## config.mk

```make
export PLATFORM = ihp-sg13g2
export DESIGN_NAME = hlsm_launcher
export DESIGN_NICKNAME = d
export VERILOG_FILES = /design/src/rtl/hlsm_launcher.sv
export SDC_FILE = /design/constraint.sdc
export NUM_CORES = 1
export LEC_CHECK = 0
export ABC_AREA = 1
export BUFFER_PORTS_ARGS = -buffer_cell sg13g2_buf_2
export CAP_MARGIN = 15
export CELL_PAD_IN_SITES_DETAIL_PLACEMENT = 1
export CELL_PAD_IN_SITES_GLOBAL_PLACEMENT = 2
export CORE_ASPECT_RATIO = 0.5
export CORE_MARGIN = 30
export CORE_UTILIZATION = 34
export CTS_CLUSTER_DIAMETER = 80
export CTS_CLUSTER_SIZE = 8
export DETAILED_ROUTE_END_ITERATION = 10
export HOLD_SLACK_MARGIN = 0.08
export PLACE_DENSITY_LB_ADDON = 0.1
export SYNTH_ARGS = -nofsm -noshare
export SYNTH_HDL_FRONTEND = slang
export SYNTH_SLANG_ARGS = --single-unit
```

## constraint.sdc

```tcl
create_clock -name Clk -period 3.3 [get_ports Clk]
set_clock_uncertainty 0.2 [all_clocks]
set_input_delay 0.33 -clock Clk [delete_from_list [all_inputs] [get_ports Clk]]
set_output_delay 0.33 -clock Clk [all_outputs]
set_load 0.1 [all_outputs]
```

## src/rtl/hlsm_launcher.sv

```systemverilog
// Start/Done initiator for one HLSM kernel: takes operand sets over
// valid/ready, holds Start for the whole schedule, returns z/x/latency.
// Ports:
//   Clk, Rst (sync, active-low)
//   in_valid/in_ready, in_a/in_b/in_c/in_one : operand input handshake
//   k_Rst, k_Start, k_a..k_one               : kernel drive
//   k_Done, k_z, k_x                         : kernel response
//   out_valid/out_ready, out_z, out_x,
//   out_cycles, out_timeout                  : result output handshake
module hlsm_launcher #(
    parameter int DATA_W  = 32,
    parameter int CNT_W   = 16,
    parameter int TIMEOUT = 64
) (
    input  logic              Clk,
    input  logic              Rst,
    input  logic              in_valid,
    output logic              in_ready,
    input  logic [DATA_W-1:0] in_a,
    input  logic [DATA_W-1:0] in_b,
    input  logic [DATA_W-1:0] in_c,
    input  logic [DATA_W-1:0] in_one,
    output logic              k_Rst,
    output logic              k_Start,
    output logic [DATA_W-1:0] k_a,
    output logic [DATA_W-1:0] k_b,
    output logic [DATA_W-1:0] k_c,
    output logic [DATA_W-1:0] k_one,
    input  logic              k_Done,
    input  logic [DATA_W-1:0] k_z,
    input  logic [DATA_W-1:0] k_x,
    output logic              out_valid,
    input  logic              out_ready,
    output logic [DATA_W-1:0] out_z,
    output logic [DATA_W-1:0] out_x,
    output logic [CNT_W-1:0]  out_cycles,
    output logic              out_timeout
);

    typedef enum logic [2:0] {
        IDLE,
        ARM,
        RUN,
        RECOVER,
        HOLD
    } state_t;

    localparam logic [CNT_W-1:0] TO_C    = CNT_W'(TIMEOUT);
    localparam logic [CNT_W-1:0] CNT_MAX = {CNT_W{1'b1}};

    state_t state_q, state_d;

    logic [CNT_W-1:0]  cnt_q, cnt_d, cnt_inc;
    logic [DATA_W-1:0] a_q, a_d, b_q, b_d;
    logic [DATA_W-1:0] c_q, c_d, one_q, one_d;
    logic [DATA_W-1:0] z_q, z_d, x_q, x_d;
    logic [CNT_W-1:0]  cyc_q, cyc_d;
    logic              to_q, to_d;
    logic              start_c;

    assign cnt_inc = (cnt_q == CNT_MAX) ? cnt_q : cnt_q + 1'b1;

    always_comb begin
        state_d = state_q;
        cnt_d   = cnt_q;
        a_d     = a_q;
        b_d     = b_q;
        c_d     = c_q;
        one_d   = one_q;
        z_d     = z_q;
        x_d     = x_q;
        cyc_d   = cyc_q;
        to_d    = to_q;
        start_c = 1'b0;
        unique case (state_q)
            IDLE: begin
                if (in_valid) begin
                    a_d     = in_a;
                    b_d     = in_b;
                    c_d     = in_c;
                    one_d   = in_one;
                    cnt_d   = '0;
                    state_d = ARM;
                end
            end
            ARM: begin
                // Done may be stale from the previous run; ignore it here.
                start_c = 1'b1;
                cnt_d   = cnt_inc;
                state_d = RUN;
            end
            RUN: begin
                // cnt_q counts Start-high cycles so far; once it reaches
                // TIMEOUT this is the decision cycle, so Start drops.
                start_c = ~k_Done & (cnt_q != TO_C);
                if (k_Done) begin
                    z_d     = k_z;
                    x_d     = k_x;
                    cyc_d   = cnt_q;
                    to_d    = 1'b0;
                    state_d = HOLD;
                end else if (cnt_q == TO_C) begin
                    state_d = RECOVER;
                end else begin
                    cnt_d = cnt_inc;
                end
            end
            RECOVER: begin
                z_d     = '0;
                x_d     = '0;
                cyc_d   = TO_C;
                to_d    = 1'b1;
                state_d = HOLD;
            end
            HOLD: begin
                if (out_ready) state_d = IDLE;
            end
            default: state_d = IDLE;
        endcase
    end

    always_ff @(posedge Clk) begin
        if (!Rst) begin
            state_q <= IDLE;
            cnt_q   <= '0;
            a_q     <= '0;
            b_q     <= '0;
            c_q     <= '0;
            one_q   <= '0;
            z_q     <= '0;
            x_q     <= '0;
            cyc_q   <= '0;
            to_q    <= 1'b0;
        end else begin
            state_q <= state_d;
            cnt_q   <= cnt_d;
            a_q     <= a_d;
            b_q     <= b_d;
            c_q     <= c_d;
            one_q   <= one_d;
            z_q     <= z_d;
            x_q     <= x_d;
            cyc_q   <= cyc_d;
            to_q    <= to_d;
        end
    end

    // Kernel is reset in the same cycle as the launcher, and never
    // started while the launcher itself is held in reset.
    assign k_Rst       = ~Rst | (state_q == RECOVER);
    assign k_Start     = start_c & Rst;
    assign k_a         = a_q;
    assign k_b         = b_q;
    assign k_c         = c_q;
    assign k_one       = one_q;
    assign in_ready    = (state_q == IDLE);
    assign out_valid   = (state_q == HOLD);
    assign out_z       = z_q;
    assign out_x       = x_q;
    assign out_cycles  = cyc_q;
    assign out_timeout = to_q;

endmodule

```

Word-level counts from Yosys, hierarchy flattened. Index checks and enable logic that the tools add are counted. Widths: inputs -> output; s select.

Flip-flop bits (word level): 228. Bits in latches: 0. RAM bits: 0. Bits in read-only memories: 0. Input bits: 197. Output and inout port bits: 213. Logic and storage cells: 55. Memories kept: 0.

Add/sub/neg operators: 1. Multipliers: 0. Div/mod/pow operators: 0. Magnitude comparators: 0. Equality and inequality tests: 13. Shifts and indexed selects: 0. Mux-type cells: 19. Bitwise gates (word level): 5. Reductions and logical operators: 7.

Operator list (count): $pmux 32 s2 (2); $mux 16 (5); $mux 32 (2); $pmux 16 s3 (1); $pmux 16 s2 (1); $add 16x1->16 const B (1); $eq 16x16->1 const B (1); $eq 16x7->1 const B (1); $ne 16x7->1 const B (1); $pmux 3 s5 (1); $mux 3 (4); $ne 2x2->1 const B (4); $eq 3x2->1 const B (2); $pmux 1 s2 (2); $reduce_and 2->1 (2); $reduce_and 4->1 (1); $eq 3x1->1 const B (1); $eq 3x3->1 const B (1); $logic_not 3->1 (1); $ne 3x3->1 const B (1); $reduce_and 3->1 (1); $reduce_bool 3->1 (1); $and 1x1->1 (2); $ne 2x1->1 const B (1); other kinds (4) (5).

Longest topological paths before layout. Gate-level depths: netlist of the first run.

Depth after elaboration: 5. Depth in mapped cells: 13. Gate-level depth less buffers: 12.

Worst setup path after synthesis of the first run. No wires, ideal clock.

Kind: reg2reg. From: register state_q[0]. To: register b_q[0], in the netlist k_b[0]. Library setup time: 126 ps. Data arrival time: 1671 ps. Required time: 2974 ps. Slack: 1303 ps. Cell stages (with the launch flop): 10. Clock period less this slack: 1997 ps. Cell sequence: dfrbpq_1 nor2_1 inv_1 nor2_1 nand2_1 buf_1 buf_1 buf_1 o21ai_1 a21oi_1.

Longest elaborated chain between the ends: 2.

RTL lines: start: declaration (RTL line 51) `state_t state_q, state_d;`; start signal: assignment (RTL line 135) `state_q <= state_d;`; $logic_not 3->1; named net in_ready (RTL line 18) `output logic in_ready,`; $reduce_and 2->1 (no line); end signal: assignment (RTL line 127) `b_q <= '0;`; end signal: assignment (RTL line 138) `b_q <= b_d;`; end: declaration (RTL line 54) `logic [DATA_W-1:0] a_q, a_d, b_q, b_d;`.

The timed path passes the listed nets, and every way through them passes these cells. A chain may end at the register's enable or synchronous reset.

Worst setup path in the final report of the first run.
From: register cnt_q[1]. To: register cnt_q[5].

Longest elaborated chain between the ends: 5.

RTL lines: start: declaration (RTL line 53) `logic [CNT_W-1:0] cnt_q, cnt_d, cnt_inc;`; start signal: assignment (RTL line 136) `cnt_q <= cnt_d;`; $add 16x1->16 / $eq 16x16->1 (equally long branches) (RTL line 61) `assign cnt_inc = (cnt_q == CNT_MAX) ? cnt_q : cnt_q + 1'b1;`; $mux 16 (RTL line 61); $mux 16 (RTL line 102) `end else if (cnt_q == TO_C) begin`; $mux 16 (RTL line 96) `if (k_Done) begin`; $pmux 16 s3 (RTL line 75) `unique case (state_q)`.

Parallel ways exist; a longest one is shown, timed or not. The select of a mux whose other input is x is not followed.

==> results of run 1 <==
==> tightest hold or removal path, stage by stage, from the launching register on <==
cell and delay, ps:
dfrbpq_1 170, inv_1 30, a21oi_1 50
==> layer usage <==
layer	vias up	part of all wire, %	wire length [um]	track usage [%]
Metal3	102	32	18500	10.3
Metal2	4607	66	37700	25.3
Metal4	3	1.5	856	0
Metal1	5284	-	-	-
Metal5	-	0.10	57	0
==> repair_timing <==
action                                 in CTS  in global routing
gates resized for setup                     0                  0
hold buffers                              192                  0
setup buffers                               0                  0
endpoints found under the hold margin     194                  0
==> worst max-delay path by stage <==
stage | to | slack (ps) | start
finish | cnt_q[5]$_SDFFE_PN0P_ | 1060 | cnt_q[1]$_SDFFE_PN0P_
global route | cnt_q[5]$_SDFFE_PN0P_ | 770 | cnt_q[2]$_SDFFE_PN0P_
CTS | cnt_q[10]$_SDFFE_PN0P_ | 1050 | cnt_q[2]$_SDFFE_PN0P_
detailed placement | out_x[2]$_SDFFE_PN0P_ | 1040 | k_Done
global placement | cnt_q[9]$_SDFFE_PN0P_ | 1120 | cnt_q[2]$_SDFFE_PN0P_
floorplan | k_b[0]$_SDFFE_PN0P_ | 1300 | state_q[0]$_SDFFE_PN0P_
==> where the power goes <==
part           internal (mW)  total (mW)  switching, mW
Clock                   1.81        2.69          0.882
Sequential              4.68        4.92          0.244
Combinational          0.871        4.06           3.18
Total                   7.36        11.7           4.31
==> sequential cells by signal, indices dropped and copies added (netlist names), 16 cells and up <==
signal	count
k_a	32
out_z	32
cnt_q	16
out_x	32
k_one	32
k_c	32
k_b	32
out_cycles	16
==> cell families after synthesis <==
| group | share of synthesized area, % |
|---|---|
| compound gates | 18.3 |
| buf+inv | 10.5 |
| flops | 61.8 |
| simple gates | 9.25 |
| xor+xnor | 0.0803 |
| other cells | 0.0402 |
==> layout by cell type (no fill, tap or decap) <==
| master | Yosys | layout |
|---|---|---|
| a21oi_2 | 1 | 1 |
| buf_1 | 75 | 109 |
| buf_2 | 0 | 411 |
| inv_1 | 234 | 234 |
| nor2_2 | 10 | 10 |
| dfrbpq_1 | 228 | 228 |
| nor3_2 | 3 | 3 |
| tiehi | 1 | 228 |
| inv_4 | 1 | 2 |
| a22oi_1 | 79 | 79 |
| dlygate4sd3_1 | 0 | 192 |
| nor2b_1 | 5 | 5 |
| nor4_1 | 3 | 3 |
| nand2_2 | 2 | 2 |
| xnor2_1 | 1 | 1 |
| a21oi_1 | 138 | 138 |
| nand2b_1 | 7 | 7 |
| nor2_1 | 32 | 32 |
| o21ai_1 | 130 | 130 |
| nand3_1 | 24 | 24 |
| nand4_1 | 4 | 4 |
| nor3_1 | 8 | 8 |
| buf_16 | 1 | 41 |
| nand2_1 | 108 | 108 |
==> metrics by stage <==
| stage | setup WS [ps] | hold slack [ps] | cell area (sq um) | total power, mW |
|---|---|---|---|---|
| 2_1_floorplan | 1300 | 85.6 | 19700 | 7.88 |
| 3_3_place_gp | 1120 | 74.0 | 23600 | 8.81 |
| 3_5_place_dp | 1040 | 78.6 | 23600 | 8.87 |
| 4_1_cts | 1050 | 82.8 | 28600 | 11.8 |
| 5_1_grt | 767 | 98.7 | 28600 | 12.1 |
| 6_report | 1060 | 83.1 | 28600 | 11.7 |
==> final cells by class <==
type	count	area [sq um]	share of cell area, %
clock buffer	41	1860	6.50
clock inverter	1	10.9	0.0380
inverter	235	1280	4.49
multi-input combinational	555	4990	17.4
sequential	228	11200	39.0
tie	228	1650	5.78
timing repair buffer	712	7650	26.7
==> summary.txt, run 1 <==
Layout
  – Antenna Cells: 0
  – Post-layout util: 54.1%
  – Synth-to-Final Area Change: 58.4%
  – Layout cell share with drive strength beyond 1: 23.5%
  – Fin cells: 2000
  – Fillers: 3627
  – NumNets Final: 2195

Power
  – Lkg Pwr: 1530 nW
  – PD cells: 408 nW/um^2
  – Peak supply drop: 6760 uV

Worst setup path
  – Delay-heaviest family, CP: simple AND/OR/NAND/NOR gates
  – Worst endpoint required time: 3240 ps
  – CP Max Fanout: 8
  – Type of origin of the critical path: flop
  – Critical path arrival: 2180 ps
  – Crit path depth: 12
  – R2R setup slack: 1060 ps
  – Worst setup EP type: flop
  – Reg-to-reg critical path endpoint: cnt_q[5]$_SDFFE_PN0P_
  – Worst r2r src: cnt_q[1]$_SDFFE_PN0P_
  – Crit-path slowest cell: nand4_1
  – Critical Path Max Stage Delay: 240 ps
  – Length in cells of the worst reg-to-reg path: 12
  – Critical path buffers and inverters: 2
  – Setup CP Type: flop to flop
  – Crit path cell chain: nand2_2 -> nor3_2 -> nand4_1 -> nor3_2 -> nand4_1 -> nor3_2 -> nand4_1 -> buf_1 -> buf_1 -> nand3_1 -> nand2_1 -> nor2_1

Die
  – Num tapcells: 0
  – Core area: 52900 sq um
  – Die W: 386 um
  – I/O pin count: 410
  – Row Count: 43
  – Die ar.: 86100 sq um
  – DIE HEIGHT: 223 um
  – Starting density of the core: 34.2%

Placed design
  – GPL Wtd Cong: 0.553
  – Post-DP HPWL: 44400 um
  – Port Buf Inserts: 409
  – # placed instances: 1766

Worst hold path
  – WHS Endpoint: k_c[31]$_SDFFE_PN0P_
  – HP Class: flop to flop
  – Hold path depth: 2
  – Hold_sp: k_c[31]$_SDFFE_PN0P_

Yosys
  – Sequential share of the synthesized area: 61.8%
  – Synth Cell Area: 18100 sq um
  – Largest cells by area after synthesis: dfrbpq_1, inv_1, a21oi_1, o21ai_1, a22oi_1
  – Most common cell in the synthesized netlist: inv_1
  – Synth Instances: 1097
  – Post-synth top area share: 61.8%
  – Mapped Avg Cell Area: 16.5 sq um
  – Number of synthesized register bits: 228
  – Main synth FF type: dfrbpq_1
  – Cell taking the most area after synthesis: dfrbpq_1
  – Synth cell types: 23
  – Synthesis Warnings: 1
  – Commonest cells in the netlist: inv_1, dfrbpq_1, a21oi_1

Global route
  – First-pass GRT wire length: 82600 um
  – Largest net degree at the start of global routing: 9
  – Number of global-route vias before repair: 10.8k
  – Initial antenna violation count: 0
  – Remaining global-route overflow: 0
  – GRT Total Usage: 8.46%

Timing
  – Max Slew Vio Count: 0
  – Slew @ Worst Pin: 288 ps
  – Final Hold Fails: 0
  – Crit share post-route: 67.7%
  – Final setup fails: 0
  – Slew margin rel.: 88.5%
  – Fmax: 447 MHz
  – Max-fanout violation count: 0
  – Tmin final: 2240 ps
  – TNS Setup: 0 ps
  – RSZ-0062 raised after global routing: no

Drt
  – Routed WL: 57100 um
  – DR WL/cell: 28.5 um
  – Initial DRC Count: 465
  – Final antenna-violating net count: 0
  – Vias per inst: 5.00
  – DRC errors left: 0
  – DR pass1 iterations: 5
  – Total number of vias: 9996

Flow run
  – Max-Cap Viols: 0

Clock tree
  – Root buf cell: buf_16
  – Htree depth: 3
  – Worst skew pair latency: 260 ps
  – Num CTS Buffers: 38
  – CTS sink cnt: 228
  – Clock Path Buffers: 3
  – Clk slew on worst S/H paths: 20 ps
  – CTS tree: built

Run status
  – Status: finished, final reports clean
(Power assumes the default switching activity.)
==> run 2: changes to the inputs <==
Settings changed: CORE_UTILIZATION 34 to 28.
Clock period 3.3 ns to 1.8 ns, I/O delays scaled along.
==> run 2 against run 1 <==
  * The flow now finishes with violations (negative setup slack)
  * Hold slack barely moved
  * Routed wire length up 3.0%
  * Via count grew 1.3%
  * Non-clock buffer count grew 52
  * Largest cell class unchanged
  * Cell area grew 2.4%
  * Global-route usage fell by 0.99 points
  * Sequential cell count unchanged
  * Die area grew 17%
  * Clock power up 86%
  * Sequential share of layout area shrank 0.89 points
  * First-iteration DRC count increased by 5.8%
==> summary.txt, run 2 (synthesis results as in run 1) <==
Placed design
  – Post-DP HPWL: 46700 um
  – Dpl ws: -44.7 ps
  – Port Buf Inserts: 409
  – GPL Wtd Cong: 0.550

Die
  – I/O pin count: 410
  – Core area: 63800 sq um
  – Starting density of the core: 28.3%
  – Row Count: 47
  – Die W: 419 um
  – Num tapcells: 0
  – Die ar.: 100000 sq um
  – DIE HEIGHT: 240 um

Global route
  – GRT Total Usage: 7.47%
  – Number of global-route vias before repair: 10.9k
  – Largest net degree at the start of global routing: 9
  – Initial antenna violation count: 0
  – First-pass GRT wire length: 85800 um
  – Remaining global-route overflow: 0

Worst setup path
  – Critical Path Max Stage Delay: 180 ps
  – Setup CP Type: flop to flop
  – Reg-to-reg critical path endpoint: cnt_q[14]$_SDFFE_PN0P_
  – Length in cells of the worst reg-to-reg path: 13
  – Worst r2r src: cnt_q[0]$_SDFFE_PN0P_
  – Critical path buffers and inverters: 2
  – Critical path arrival: 1790 ps
  – Crit-path slowest cell: dfrbpq_2
  – Type of origin of the critical path: flop
  – Crit path cell chain: nand2_2 -> nor3_2 -> nand4_1 -> nor3_2 -> nand4_1 -> nor3_2 -> nand4_1 -> buf_2 -> nand2_2 -> buf_1 -> nor2b_1 -> nor2b_1 -> nor2_1
  – R2R setup slack: -40 ps
  – Delay-heaviest family, CP: simple AND/OR/NAND/NOR gates
  – Worst setup EP type: flop
  – CP Max Fanout: 3
  – Worst endpoint required time: 1750 ps

Timing
  – TNS Setup: -251 ps
  – Max-fanout violation count: 0
  – Slew margin rel.: 90.2%
  – RSZ-0062 raised after global routing: yes
  – Final Hold Fails: 0
  – Fmax: 544 MHz
  – Tmin final: 1840 ps
  – Final setup margin: -39.0 ps
  – Crit share post-route: 102%
  – Slew @ Worst Pin: 247 ps
  – Final setup fails: 14
  – Max Slew Vio Count: 0

Clock tree
  – Root buf cell: buf_16
  – Htree depth: 3
  – CTS sink cnt: 228
  – Worst skew pair latency: 260 ps
  – CTS tree: built
  – Clk slew on worst S/H paths: 20 ps
  – Num CTS Buffers: 38
  – Clock Path Buffers: 3

Layout
  – Layout cell share with drive strength beyond 1: 24.6%
  – Synth-to-Final Area Change: 62.2%
  – Most frequent cells in the layout: buf_2, inv_1, tiehi
  – Antenna Cells: 0
  – Commonest non-fill, non-tap cell in the layout: buf_2
  – NumNets Final: 2247
  – Post-layout util: 45.9%
  – Fillers: 4439

Power
  – PD cells: 740 nW/um^2
  – Total power: 21.7 mW
  – Peak supply drop: 16600 uV
  – Lkg Pwr: 2180 nW

Drt
  – DRC errors left: 0
  – Final antenna-violating net count: 0
  – Initial DRC Count: 492
  – Total number of vias: 10.1k
  – Vias per inst: 4.93
  – DR pass1 iterations: 5
  – DR WL/cell: 28.6 um
  – Routed WL: 58700 um

Run status
  – Status: complete, but fails checks
  – Violated checks: negative setup slack

Worst hold path
  – Hold_sp: k_one[16]$_SDFFE_PN0P_
  – HP Class: flop to flop
  – Hold path depth: 2
  – WHS Endpoint: k_one[16]$_SDFFE_PN0P_

Flow run
  – Max-Cap Viols: 0
-- run 2: through the flow --
stage          cell area [sq um]  cells  hold slack (ps)
6_report                   29300   2053             82.8
5_1_grt                    29300   2053             98.0
4_1_cts                    29100   2047             85.1
3_5_place_dp               24000   1804             77.6
3_3_place_gp               24000   1804             74.6
2_1_floorplan              19700   1324             85.6
-- run 2: worst register-to-register path: stages (launching register included) --
cell and delay (ps):
dfrbpq_2 180, nand2_2 60, nor3_2 110, nand4_1 160, nor3_2 140, nand4_1 170, nor3_2 130, nand4_1 130
buf_2 120, nand2_2 70, buf_1 100, nor2b_1 40, nor2b_1 70, nor2_1 40
-- run 2: worst max path at each step --
stage,start,cells after the start,end,slack [ps]
after detailed placement,cnt_q[1]$_SDFFE_PN0P_,11,cnt_q[11]$_SDFFE_PN0P_,-40
after global routing,cnt_q[0]$_SDFFE_PN0P_,13,cnt_q[14]$_SDFFE_PN0P_,-190
after CTS,cnt_q[1]$_SDFFE_PN0P_,12,cnt_q[5]$_SDFFE_PN0P_,-9
after floorplan,cnt_q[1]$_SDFFE_PN0P_,13,cnt_q[9]$_SDFFE_PN0P_,1
after global placement,cnt_q[1]$_SDFFE_PN0P_,12,cnt_q[5]$_SDFFE_PN0P_,40
final,cnt_q[0]$_SDFFE_PN0P_,13,cnt_q[14]$_SDFFE_PN0P_,-40
-- run 2: where the power goes --
| part | switching (mW) | internal [mW] |
|---|---|---|
| Sequential | 0.398 | 8.57 |
| Clock | 1.64 | 3.36 |
| Combinational | 5.95 | 1.77 |
| Total | 7.99 | 13.7 |
-- run 2: area by class of cell --
type	count	area, sq um	area share [%]
Sequential cell	228	11200	38.1
Timing Repair Buffer	764	8250	28.1
Multi-Input combinational cell	555	5050	17.2
Clock buffer	42	1880	6.43
Tie cell	228	1650	5.65
Inverter	235	1290	4.39
Clock inverter	1	5.44	0.0186
-- run 2: layer usage --
layer   track usage, %  up-vias  wire, um
Metal1               -     5413         -
Metal2            21.9     4615     38700
Metal3            9.29       95     19400
Metal4          0.0375        2       695
Metal5               0        -         3
-- run 2: what timing repair did --
action,CTS,global route
setup buffers,2,7
gates resized for setup,2,23
pin swaps,0,10
hold endpoints to repair,196,0
hold buffers,198,0
endpoints found under the setup margin,13,19
